File: config.mk
export PLATFORM = ihp-sg13g2
export DESIGN_NAME = fifo_uart_tx
export DESIGN_NICKNAME = d
export VERILOG_FILES = /design/src/rtl/fifo_uart_tx.sv
export SDC_FILE = /design/constraint.sdc
export NUM_CORES = 1
export LEC_CHECK = 0
export BUFFER_PORTS_ARGS = -buffer_cell sg13g2_buf_2
export CAP_MARGIN = 20
export CORE_AREA = 24 24 107 110
export DETAILED_ROUTE_END_ITERATION = 16
export DIE_AREA = 0 0 131 134
export SETUP_SLACK_MARGIN = 0.2
export SLEW_MARGIN = 20
export SYNTH_ARGS = -nofsm -noshare
export SYNTH_HDL_FRONTEND = slang
export SYNTH_SLANG_ARGS = --single-unit
File: constraint.sdc
create_clock -name clk -period 1.6 [get_ports clk]
set_clock_uncertainty 0.2 [all_clocks]
set_input_delay 0.16 -clock clk [delete_from_list [all_inputs] [get_ports clk]]
set_output_delay 0.16 -clock clk [all_outputs]
set_load 0.02 [all_outputs]
File: src/rtl/fifo_uart_tx.sv
// UART transmitter that drains an 8-bit synchronous FIFO one byte per frame.
// Frame: start bit, 8 data bits LSB-first, optional parity, 1 or 2 stop bits.
module fifo_uart_tx #(
    parameter int unsigned CLKS_PER_BIT = 16,
    parameter int unsigned PARITY       = 0,
    parameter int unsigned STOP_BITS    = 1
) (
    input  logic       clk,
    input  logic       rst,
    input  logic       fifo_empty,
    input  logic [7:0] fifo_rd_data,
    output logic       fifo_rd_en,
    output logic       tx,
    output logic       busy,
    output logic       tx_done
);

    localparam int unsigned CW = (CLKS_PER_BIT > 1) ? $clog2(CLKS_PER_BIT) : 1;
    localparam logic [CW-1:0] CntLast = CW'(CLKS_PER_BIT - 1);
    localparam logic [CW-1:0] CntPen  = CW'(CLKS_PER_BIT - 2);
    localparam logic [2:0]    StopLast = 3'(STOP_BITS - 1);

    typedef enum logic [2:0] {
        StIdle,
        StFetch,
        StLoad,
        StStart,
        StData,
        StParity,
        StStop
    } state_e;

    state_e          state_q;
    logic [CW-1:0]   cnt_q;
    logic [2:0]      bit_idx_q;
    logic [7:0]      shreg_q;
    logic            par_q;
    logic            tx_q;
    logic            rd_en_q;
    logic            busy_q;
    logic            tx_done_q;

    // Parity over all 8 bits, including the bit currently on the line.
    logic par_all;
    logic par_bit;
    assign par_all = par_q ^ shreg_q[0];
    assign par_bit = (PARITY == 2) ? ~par_all : par_all;

    always_ff @(posedge clk) begin
        if (rst) begin
            state_q   <= StIdle;
            cnt_q     <= '0;
            bit_idx_q <= '0;
            shreg_q   <= '0;
            par_q     <= 1'b0;
            tx_q      <= 1'b1;
            rd_en_q   <= 1'b0;
            busy_q    <= 1'b0;
            tx_done_q <= 1'b0;
        end else begin
            rd_en_q   <= 1'b0;
            tx_done_q <= 1'b0;
            case (state_q)
                StIdle: begin
                    if (!fifo_empty) begin
                        state_q <= StFetch;
                        rd_en_q <= 1'b1;
                        busy_q  <= 1'b1;
                    end
                end
                StFetch: begin
                    state_q <= StLoad;
                end
                StLoad: begin
                    shreg_q <= fifo_rd_data;
                    par_q   <= 1'b0;
                    state_q <= StStart;
                    tx_q    <= 1'b0;
                    cnt_q   <= '0;
                end
                StStart: begin
                    if (cnt_q == CntLast) begin
                        state_q   <= StData;
                        cnt_q     <= '0;
                        bit_idx_q <= '0;
                        tx_q      <= shreg_q[0];
                    end else begin
                        cnt_q <= cnt_q + 1'b1;
                    end
                end
                StData: begin
                    if (cnt_q == CntLast) begin
                        cnt_q   <= '0;
                        par_q   <= par_all;
                        shreg_q <= {1'b0, shreg_q[7:1]};
                        if (bit_idx_q == 3'd7) begin
                            bit_idx_q <= '0;
                            if (PARITY != 0) begin
                                state_q <= StParity;
                                tx_q    <= par_bit;
                            end else begin
                                state_q <= StStop;
                                tx_q    <= 1'b1;
                            end
                        end else begin
                            bit_idx_q <= bit_idx_q + 1'b1;
                            tx_q      <= shreg_q[1];
                        end
                    end else begin
                        cnt_q <= cnt_q + 1'b1;
                    end
                end
                StParity: begin
                    if (cnt_q == CntLast) begin
                        state_q   <= StStop;
                        cnt_q     <= '0;
                        bit_idx_q <= '0;
                        tx_q      <= 1'b1;
                    end else begin
                        cnt_q <= cnt_q + 1'b1;
                    end
                end
                StStop: begin
                    // Registered pulse: raise one cycle early so it lands on the final cycle.
                    if (cnt_q == CntPen && bit_idx_q == StopLast) begin
                        tx_done_q <= 1'b1;
                    end
                    if (cnt_q == CntLast) begin
                        cnt_q <= '0;
                        if (bit_idx_q == StopLast) begin
                            bit_idx_q <= '0;
                            if (!fifo_empty) begin
                                state_q <= StFetch;
                                rd_en_q <= 1'b1;
                            end else begin
                                state_q <= StIdle;
                                busy_q  <= 1'b0;
                            end
                        end else begin
                            bit_idx_q <= bit_idx_q + 1'b1;
                        end
                    end else begin
                        cnt_q <= cnt_q + 1'b1;
                    end
                end
                default: begin
                    state_q <= StIdle;
                    busy_q  <= 1'b0;
                    tx_q    <= 1'b1;
                end
            endcase
        end
    end

    assign fifo_rd_en = rd_en_q;
    assign tx         = tx_q;
    assign busy       = busy_q;
    assign tx_done    = tx_done_q;

endmodule

==> results of run 1 <==
## power by group
part,switching [mW],internal (mW),total [mW]
clock,0.125,0.119,0.245
combinational,0.118,0.0983,0.217
sequential,0.0255,0.810,0.836
## cell families after synthesis
group	count (synthesis)	share of synthesized area
xor gates and xnor gates	2	0.0110
and+or+nand+nor	83	0.280
other	1	0.00276
AOI/OAI and AO/OA	40	0.156
DFF	22	0.409
muxes	8	0.0551
buffers and inverters	19	0.0861
## layout make-up
cell class	instances	area (um2)
inverters	7	39.9
flip-flops and latches	22	1080
repair buffers	31	278
tie cells	22	160
clock buffers	5	72.6
multi-input cells	133	1330
fillers	450	3900
clock inverters	2	10.9
## metal layers
| layer | wire length [um] | part of all wire |
|---|---|---|
| Metal2 | 2390 | 0.54 |
| Metal3 | 1940 | 0.44 |
| Metal4 | 107 | 0.024 |
| Metal5 | 0 | 0 |
## state kept, by name (all words and copies together), names as in the netlist
| name | cells |
|---|---|
| shreg_q | 8 |
| cnt_q | 4 |
| bit_idx_q | 3 |
| state_q | 3 |
| busy | 1 |
| fifo_rd_en | 1 |
| tx | 1 |
| tx_done | 1 |
## worst max-delay path, cell delays in order, from the launching register on
cell      delay (ps)
dfrbpq_1         220
buf_1            120
and4_2           230
a21o_1           140
a221oi_1         110
xnor2_1          120
nor2_1            50
## stage by stage
step,power [mW],instances,hold WS (ps),instance area (um2),setup WS [ps]
after detailed placement,1.06,213,98.3,2840,235
after floorplan,1.02,196,21.4,2790,392
after global placement,1.05,213,93.1,2840,253
final,1.30,222,47.4,2970,287
after global routing,1.36,222,39.8,2970,202
after CTS,1.30,222,35.8,2950,224
## repair_timing
item,CTS,global route
endpoints found under the hold margin,4,0
endpoints found under the setup margin,0,11
gates resized for setup,0,8
hold buffers,2,0
## placed cells by master, fill, tap and decap left out, types with 4 or more instances in the layout
cell       n
o21ai_1   14
buf_2     19
nand3_1    6
a221oi_1   5
inv_1      8
nor2b_1    9
tiehi     22
dfrbpq_1  20
nor4_1     4
nor3_1    14
buf_4      5
a21oi_1   15
nor2_1    24
mux2_1     8
nand2_1    8
buf_1     10
## final timing paths
| check | cells after the start | slack [ps] | startpoint | end |
|---|---|---|---|---|
| worst min-delay path | 4 | 50 | fifo_rd_data[7] | shreg_q[7]$_SDFFE_PP0P_ |
| worst max-delay path | 6 | 290 | cnt_q[1]$_SDFFE_PP0P_ | state_q[1]$_SDFFE_PP0P_ |
| worst min register to register | 2 | 110 | shreg_q[2]$_SDFFE_PP0P_ | shreg_q[2]$_SDFFE_PP0P_ |
| worst max register to register | 6 | 290 | cnt_q[1]$_SDFFE_PP0P_ | state_q[1]$_SDFFE_PP0P_ |
==> flow_metrics.tcl, run 1 <==
set metrics [dict create \
    status "completed" \
    drt-pass1-iter-count 4 \
    port_buffers 14 \
    period_share 0.821 \
    worstPathMaxFanout 6 \
    peakVddDrop_v 0.00259 \
    dr.first_iter.drc_count 64 \
    wl_per_cell_um 20.0 \
    antenna_found_initial 0 \
    grt.metal2_usage 0.0908 \
    synth_most_common_cell "nor2_1" \
    num_io_pins 15 \
    cts.root.buffer_cell "buf_4" \
    cts_tree "built" \
    start_util 0.383 \
    drv_slew 0 \
    coreArea_um2 6870 \
    critPathKind "flip-flop to flip-flop" \
    n_antenna_cell 0 \
    synth_top_area_share 0.409 \
    cts.path.max_buffers 2 \
    vias 1282 \
    finalCriticalPeriod_ps 1310 \
    final_layout_size_suffix_gt1_frac 0.153 \
    yosys.area.top_type "dfrbpq_1" \
    required_ps 1470 \
    synth.area.top_cells "dfrbpq_1 41%, nor2_1 6.6%, mux2_1 5.5%" \
    use_metal3 0.0546 \
    antenna_left 0 \
    cp-end-kind "flip-flop" \
    ys_warn_count 1 \
    fmax_ghz 0.762 \
    setup-violations-final 0 \
    fin_tns_setup_ps 0 \
    synthTopCellsByCount "24 x nor2_1, 22 x dfrbpq_1, 15 x a21oi_1, 14 x nor3_1, 14 x o21ai_1" \
    cts_sinks 22 \
    grt_first_pass_wirelength_um 7150 \
    startpoint_type "flip-flop" \
    grt_pass1_vias 1282 \
    fanout_violations 0 \
    grt_util_all_layers 0.0352 \
    clkTransAtPathRegs_ps 50 \
    post-cts-setup-buffers 0 \
    routed_wl_um 4440 \
    postSynthCellCount 175 \
    drc 0 \
    fp.dieW_um 131 \
    slew_headroom 0.906 \
    die_y_um 134 \
    rows 22 \
    top_usage_layer "Metal2" \
    hold_violations 0 \
    htreeDepth 2 \
    grt_max_degree 9 \
    powerDensity_nw_per_um2 437 \
    synth_flop_cell "dfrbpq_1" \
    hp-class "primary input to flip-flop" \
    maxCapViolCount 0 \
    grt_overflow 0 \
    numCtsBuffers 5 \
    tap_cells 0 \
    ys_seq_area_frac 0.409 \
    rsz0062_at_grt "no" \
    synth-seq-cells 22 \
    cp.arrival_ps 1180 \
    finalWeightedCongestion 0.462 \
    avgViaCountPerCell 5.77 \
    area_growth_pct 12.8 \
    synth_cell_types 32 \
    fin_nets 233 \
    use_metal4 0 \
    clk_latency_ps 190 \
    leakage_nw 250 \
    syn-cell-area_um2 2630 \
    avgSynthCellArea_um2 15.0 \
    final_core_util 0.433 \
    tightest_slew_ps 236 \
    dieArea_um2 17600 \
    dp_hpwl_um 3420 \
]
Note: power is estimated with default switching activity, not from simulation.
==> run 2: changes to the inputs <==
- clock period: 1.6 -> 1.3 ns (I/O delays scaled with it)
==> run 2 against run 1 <==
  * Hold slack worse by 18 ps
  * Utilization up 6.5 points
  * Combinational power up 72%
  * Largest power group unchanged
==> flow_metrics.tcl, run 2 (synthesized netlist as in run 1, its figures left out) <==
set metrics [dict create \
    powerDensity_nw_per_um2 502 \
    hp-class "primary input to flip-flop" \
    top_regs "shreg_q x8, cnt_q x4" \
    drt-pass1-iter-count 4 \
    port_buffers 14 \
    grt_max_degree 9 \
    crit_chain "and4_2 -> a21o_1 -> a221oi_1 -> xnor2_1 -> nor2_1" \
    start_util 0.383 \
    period_share 0.910 \
    fill_cells 422 \
    rsz0062_at_grt "yes" \
    dieArea_um2 17600 \
    max_stage_delay_ps 220 \
    cp_num_buf_inv 0 \
    clkTransAtPathRegs_ps 50 \
    path_delay_family "simple AND/OR/NAND/NOR gates" \
    cts.path.max_buffers 2 \
    cts_tree "built" \
    critPathKind "flip-flop to flip-flop" \
    wl_per_cell_um 20.7 \
    hold_violations 0 \
    peakVddDrop_v 0.00403 \
    area_growth_pct 29.7 \
    cp-end-kind "flip-flop" \
    dr.first_iter.drc_count 61 \
    power_mw 1.71 \
    slew_headroom 0.915 \
    n_antenna_cell 0 \
    worst_hold_slack_ps 29.4 \
    num_io_pins 15 \
    rows 22 \
    grt_pass1_vias 1415 \
    fin_tns_setup_ps 0 \
    htreeDepth 2 \
    finalWeightedCongestion 0.461 \
    startpoint_type "flip-flop" \
    grt_overflow 0 \
    die_y_um 134 \
    drv_slew 0 \
    layout_common_cells "27 x buf_1, 23 x nor2_1, 23 x buf_2" \
    setup-violations-final 0 \
    fp.dieW_um 131 \
    antenna_left 0 \
    leakage_nw 231 \
    fmax_ghz 0.845 \
    tap_cells 0 \
    vias 1398 \
    final_common_cell "buf_1" \
    maxCapViolCount 0 \
    dp_hpwl_um 3720 \
    fin_nets 261 \
    cts_sinks 22 \
    fanout_violations 0 \
    cts.root.buffer_cell "buf_4" \
    cp.arrival_ps 1060 \
    worstSetupStartpoint "cnt_q[3]$_SDFFE_PP0P_" \
    final_core_util 0.497 \
    routed_wl_um 5170 \
    cp_slowest_cell "and4_2" \
    antenna_found_initial 0 \
    coreArea_um2 6870 \
    clk_latency_ps 190 \
    top_register "shreg_q" \
    drc 0 \
    required_ps 1180 \
    tightest_slew_ps 214 \
    worstPathMaxFanout 5 \
    grt_util_all_layers 0.0405 \
    largest_reg_flops 8 \
    grt_first_pass_wirelength_um 8120 \
    hold_start "fifo_rd_data[2]" \
    final_layout_size_suffix_gt1_frac 0.288 \
    reg2reg_from "cnt_q[3]$_SDFFE_PP0P_" \
    status "completed" \
    finalCriticalPeriod_ps 1180 \
    avgViaCountPerCell 5.59 \
    numCtsBuffers 5 \
]
run 2: cell count changes in the layout (fill, tap and decap cells not counted), moves of 4 or more:
cell	delta
buf_1	+17
buf_2	+4
buf_8	+6
dfrbpq_1	-7
dfrbpq_2	+7
nor2b_1	-4
nor2b_2	+4
nor3_1	-9
nor3_2	+9
run 2: per-layer routing:
metal / part of all wire / track usage / vias up / routed length, um
Metal1: - / - / 763 / -
Metal2: 0.57 / 0.108 / 607 / 2970
Metal3: 0.39 / 0.0600 / 28 / 2000
Metal5: 0 / 0 / - / 0
Metal4: 0.038 / 0 / 0 / 199
run 2: path summary, 6_finish.rpt:
| path | to | slack (ps) | depth (start not counted) |
|---|---|---|---|
| max reg2reg | state_q[1]$_SDFFE_PP0P_ | 120 | 5 |
| max | state_q[1]$_SDFFE_PP0P_ | 120 | 5 |
| min reg2reg | shreg_q[3]$_SDFFE_PP0P_ | 100 | 2 |
| min | shreg_q[2]$_SDFFE_PP0P_ | 30 | 4 |
run 2: final cells by class:
class	instances	area (um2)	share of cell area
multi-input cells	133	1440	0.422
flip-flops and latches	22	1090	0.320
repair buffers	59	593	0.174
clock inverters	2	10.9	0.00319
tie cells	22	160	0.0468
clock buffers	5	72.6	0.0213
inverters	7	43.5	0.0128
run 2: report_power, final:
| group | total (mW) | internal, mW | switching (mW) |
|---|---|---|---|
| Clock | 0.304 | 0.147 | 0.157 |
| Sequential | 1.03 | 1.00 | 0.0337 |
| Combinational | 0.374 | 0.186 | 0.188 |
run 2: worst register-to-register path, stage delays in order (launching register included):
cell      delay (ps)
dfrbpq_2         210
and4_2           220
a21o_1           130
a221oi_1         120
xnor2_1          140
nor2_1            60
run 2: through the flow:
step	cell area, um2	std cells	setup WS, ps
after global placement	2950	225	65.6
after detailed placement	2950	225	65.8
after global routing	3410	250	63.2
after floorplan	2790	196	123
after CTS	3260	243	138
final	3410	250	117
run 2: repair_timing:
item | 4_1_cts | 5_1_grt
resized for setup | 30 | 15
setup buffers | 9 | 7
endpoints found under the setup margin | 22 | 21
hold buffers | 2 | 0
pin swaps | 12 | 10
hold endpoints to repair | 6 | 0
==> run 3: changes to the inputs <==
- BUFFER_PORTS_ARGS: -buffer_cell sg13g2_buf_2 -> not set
- DONT_BUFFER_PORTS: not set -> 1
==> run 3 against run 2 <==
  * The flow now finishes with violations (hold timing)
  * Register-to-register slack lost 20 ps
  * Count of clock-buffer cells in the layout is the same
  * Power shrank 1.8%
  * Critical endpoint unchanged
==> flow_metrics.tcl, run 3 (synthesized netlist as in run 1, its figures left out) <==
set metrics [dict create \
    dr.first_iter.drc_count 70 \
    intPower_mw 1.32 \
    max_stage_delay_ps 230 \
    final_core_util 0.471 \
    worst_hold_slack_ps -213 \
    cts.root.buffer_cell "buf_4" \
    p_switching_mw 0.360 \
    grt_overflow 0 \
    hold_violations 22 \
    avgViaCountPerCell 5.96 \
    netSwitchingFraction 0.214 \
    routed_wl_um 4950 \
    fin_tns_setup_ps 0 \
    fmax_ghz 0.832 \
    fill_cells 442 \
    fin_nets 240 \
    numCtsBuffers 5 \
    critPathKind "flip-flop to flip-flop" \
    num_io_pins 15 \
    drt-pass1-iter-count 4 \
    wl_metal3_um 1960 \
    hold_buffers 1 \
    antenna_left 0 \
    holdPathStages 1 \
    port_buffers 0 \
    antenna_found_initial 0 \
    maxCapViolCount 0 \
    slew_headroom 0.912 \
    start_util 0.383 \
    finalWeightedCongestion 0.461 \
    r2r_cells 5 \
    drc 0 \
    area_growth_pct 22.7 \
    seqCellArea_um2 1090 \
    layout_setup_ws_ps 97.8 \
    grt_max_degree 24 \
    r2r-end "state_q[1]$_SDFFE_PP0P_" \
    rsz0062_at_grt "yes" \
    status "finished with violations" \
    peakVddDrop_v 0.00242 \
    reg2reg_from "cnt_q[3]$_SDFFE_PP0P_" \
    grt_first_pass_wirelength_um 7740 \
    r2r_slack_ps 100 \
    power_frac_clock 0.181 \
    rows 22 \
    grt_util_all_layers 0.0388 \
    power_frac_seq 0.620 \
    finalCriticalPeriod_ps 1200 \
    top_register "shreg_q" \
    powerDensity_nw_per_um2 520 \
    cts.path.max_buffers 2 \
    crit_chain "and4_2 -> a21o_1 -> a221oi_1 -> xnor2_1 -> nor2_1" \
    power_mw 1.68 \
    combPwrFrac 0.199 \
    period_share 0.925 \
    hold_start "rst" \
    required_ps 1180 \
    grt_pass1_vias 1339 \
    final_common_cell "tiehi" \
    vias 1365 \
    n_antenna_cell 0 \
    top_regs "shreg_q x8, cnt_q x4" \
    dp_hpwl_um 3600 \
    dieArea_um2 17600 \
    cts_sinks 22 \
    largest_reg_flops 8 \
    hp-class "primary input to flip-flop" \
    clkTransAtPathRegs_ps 50 \
    clk_latency_ps 190 \
    htreeDepth 2 \
    final_layout_size_suffix_gt1_frac 0.266 \
    startpoint_type "flip-flop" \
    fanout_violations 0 \
    drv_slew 0 \
    tap_cells 0 \
    routed-wl-metal4_um 186 \
    cp-end-kind "flip-flop" \
    worstPathMaxFanout 5 \
    tightest_slew_ps 220 \
    place_ws_ps 44.6 \
    multiInputGateArea_um2 1440 \
    violations "hold timing" \
    wl_per_cell_um 21.6 \
    leakage_nw 237 \
    cp_slowest_cell "a221oi_1" \
    hold_path_end "bit_idx_q[1]$_SDFFE_PP0P_" \
    fp.dieW_um 131 \
    die_y_um 134 \
    setup-violations-final 0 \
    coreArea_um2 6870 \
    cp.arrival_ps 1080 \
    wirelength_metal2_um 2780 \
    cts_tree "built" \
    layout_common_cells "22 x tiehi, 20 x nor2_1, 18 x buf_1" \
]
run 3: cell types whose count changed in the layout (fill, tap and decap cells not counted), sizes merged:
cell         previous run  this run
dlygate4sd3             2         1
buf                    62        42
run 3: how the worst max path moves through the flow:
stage	start	end	slack, ps	cells past startpoint
after floorplan	cnt_q[2]$_SDFFE_PP0P_	state_q[1]$_SDFFE_PP0P_	120	7
after global placement	state_q[2]$_SDFFE_PP0P_	tx$_SDFFE_PP1P_	70	5
after detailed placement	state_q[2]$_SDFFE_PP0P_	cnt_q[3]$_SDFFE_PP0P_	40	6
after CTS	cnt_q[0]$_SDFFE_PP0P_	shreg_q[5]$_SDFFE_PP0P_	120	6
after global routing	cnt_q[3]$_SDFFE_PP0P_	state_q[1]$_SDFFE_PP0P_	60	5
final	cnt_q[3]$_SDFFE_PP0P_	state_q[1]$_SDFFE_PP0P_	100	5
run 3: layout make-up:
class | count | share of cell area
Clock inverter | 2 | 0.00337
Multi-Input combinational cell | 133 | 0.445
Clock buffer | 5 | 0.0225
Timing Repair Buffer | 38 | 0.130
Tie cell | 22 | 0.0494
Sequential cell | 22 | 0.338
Inverter | 7 | 0.0124
run 3: timing repair:
action | in CTS | in global routing
pin swaps | 8 | 12
gates resized for setup | 33 | 20
setup buffers | 10 | 4
hold endpoints to repair | 22 | 22
endpoints found under the setup margin | 21 | 21
gates cloned | 0 | 0
run 3: stage by stage:
stage | cells | cell area (um2)
2_1_floorplan | 196 | 2790
3_3_place_gp | 207 | 2790
3_5_place_dp | 207 | 2790
4_1_cts | 225 | 3090
5_1_grt | 229 | 3230
6_report | 229 | 3230
run 3: worst max-delay path, delay by kind of cell, from the launching register on:
family	cells	cell delay, ps
xor+xnor	1	140
simple gates	2	180
compound gates	2	360
flops	1	210
run 3: metal layers:
layer | GRT usage | vias up | share of wire
Metal2 | 0.105 | 613 | 0.56
Metal5 | 0 | - | 0.0050
Metal4 | 0 | 3 | 0.038
Metal3 | 0.0566 | 32 | 0.40
Metal1 | - | 717 | -
run 3: power by group through the flow:
stage	sequential (mW)	combinational, mW	clock, mW
6_report	1.04	0.335	0.304
5_1_grt	1.05	0.366	0.350
4_1_cts	1.04	0.288	0.318
3_5_place_dp	1.05	0.248	0
3_3_place_gp	1.05	0.243	0
2_1_floorplan	1.03	0.229	0
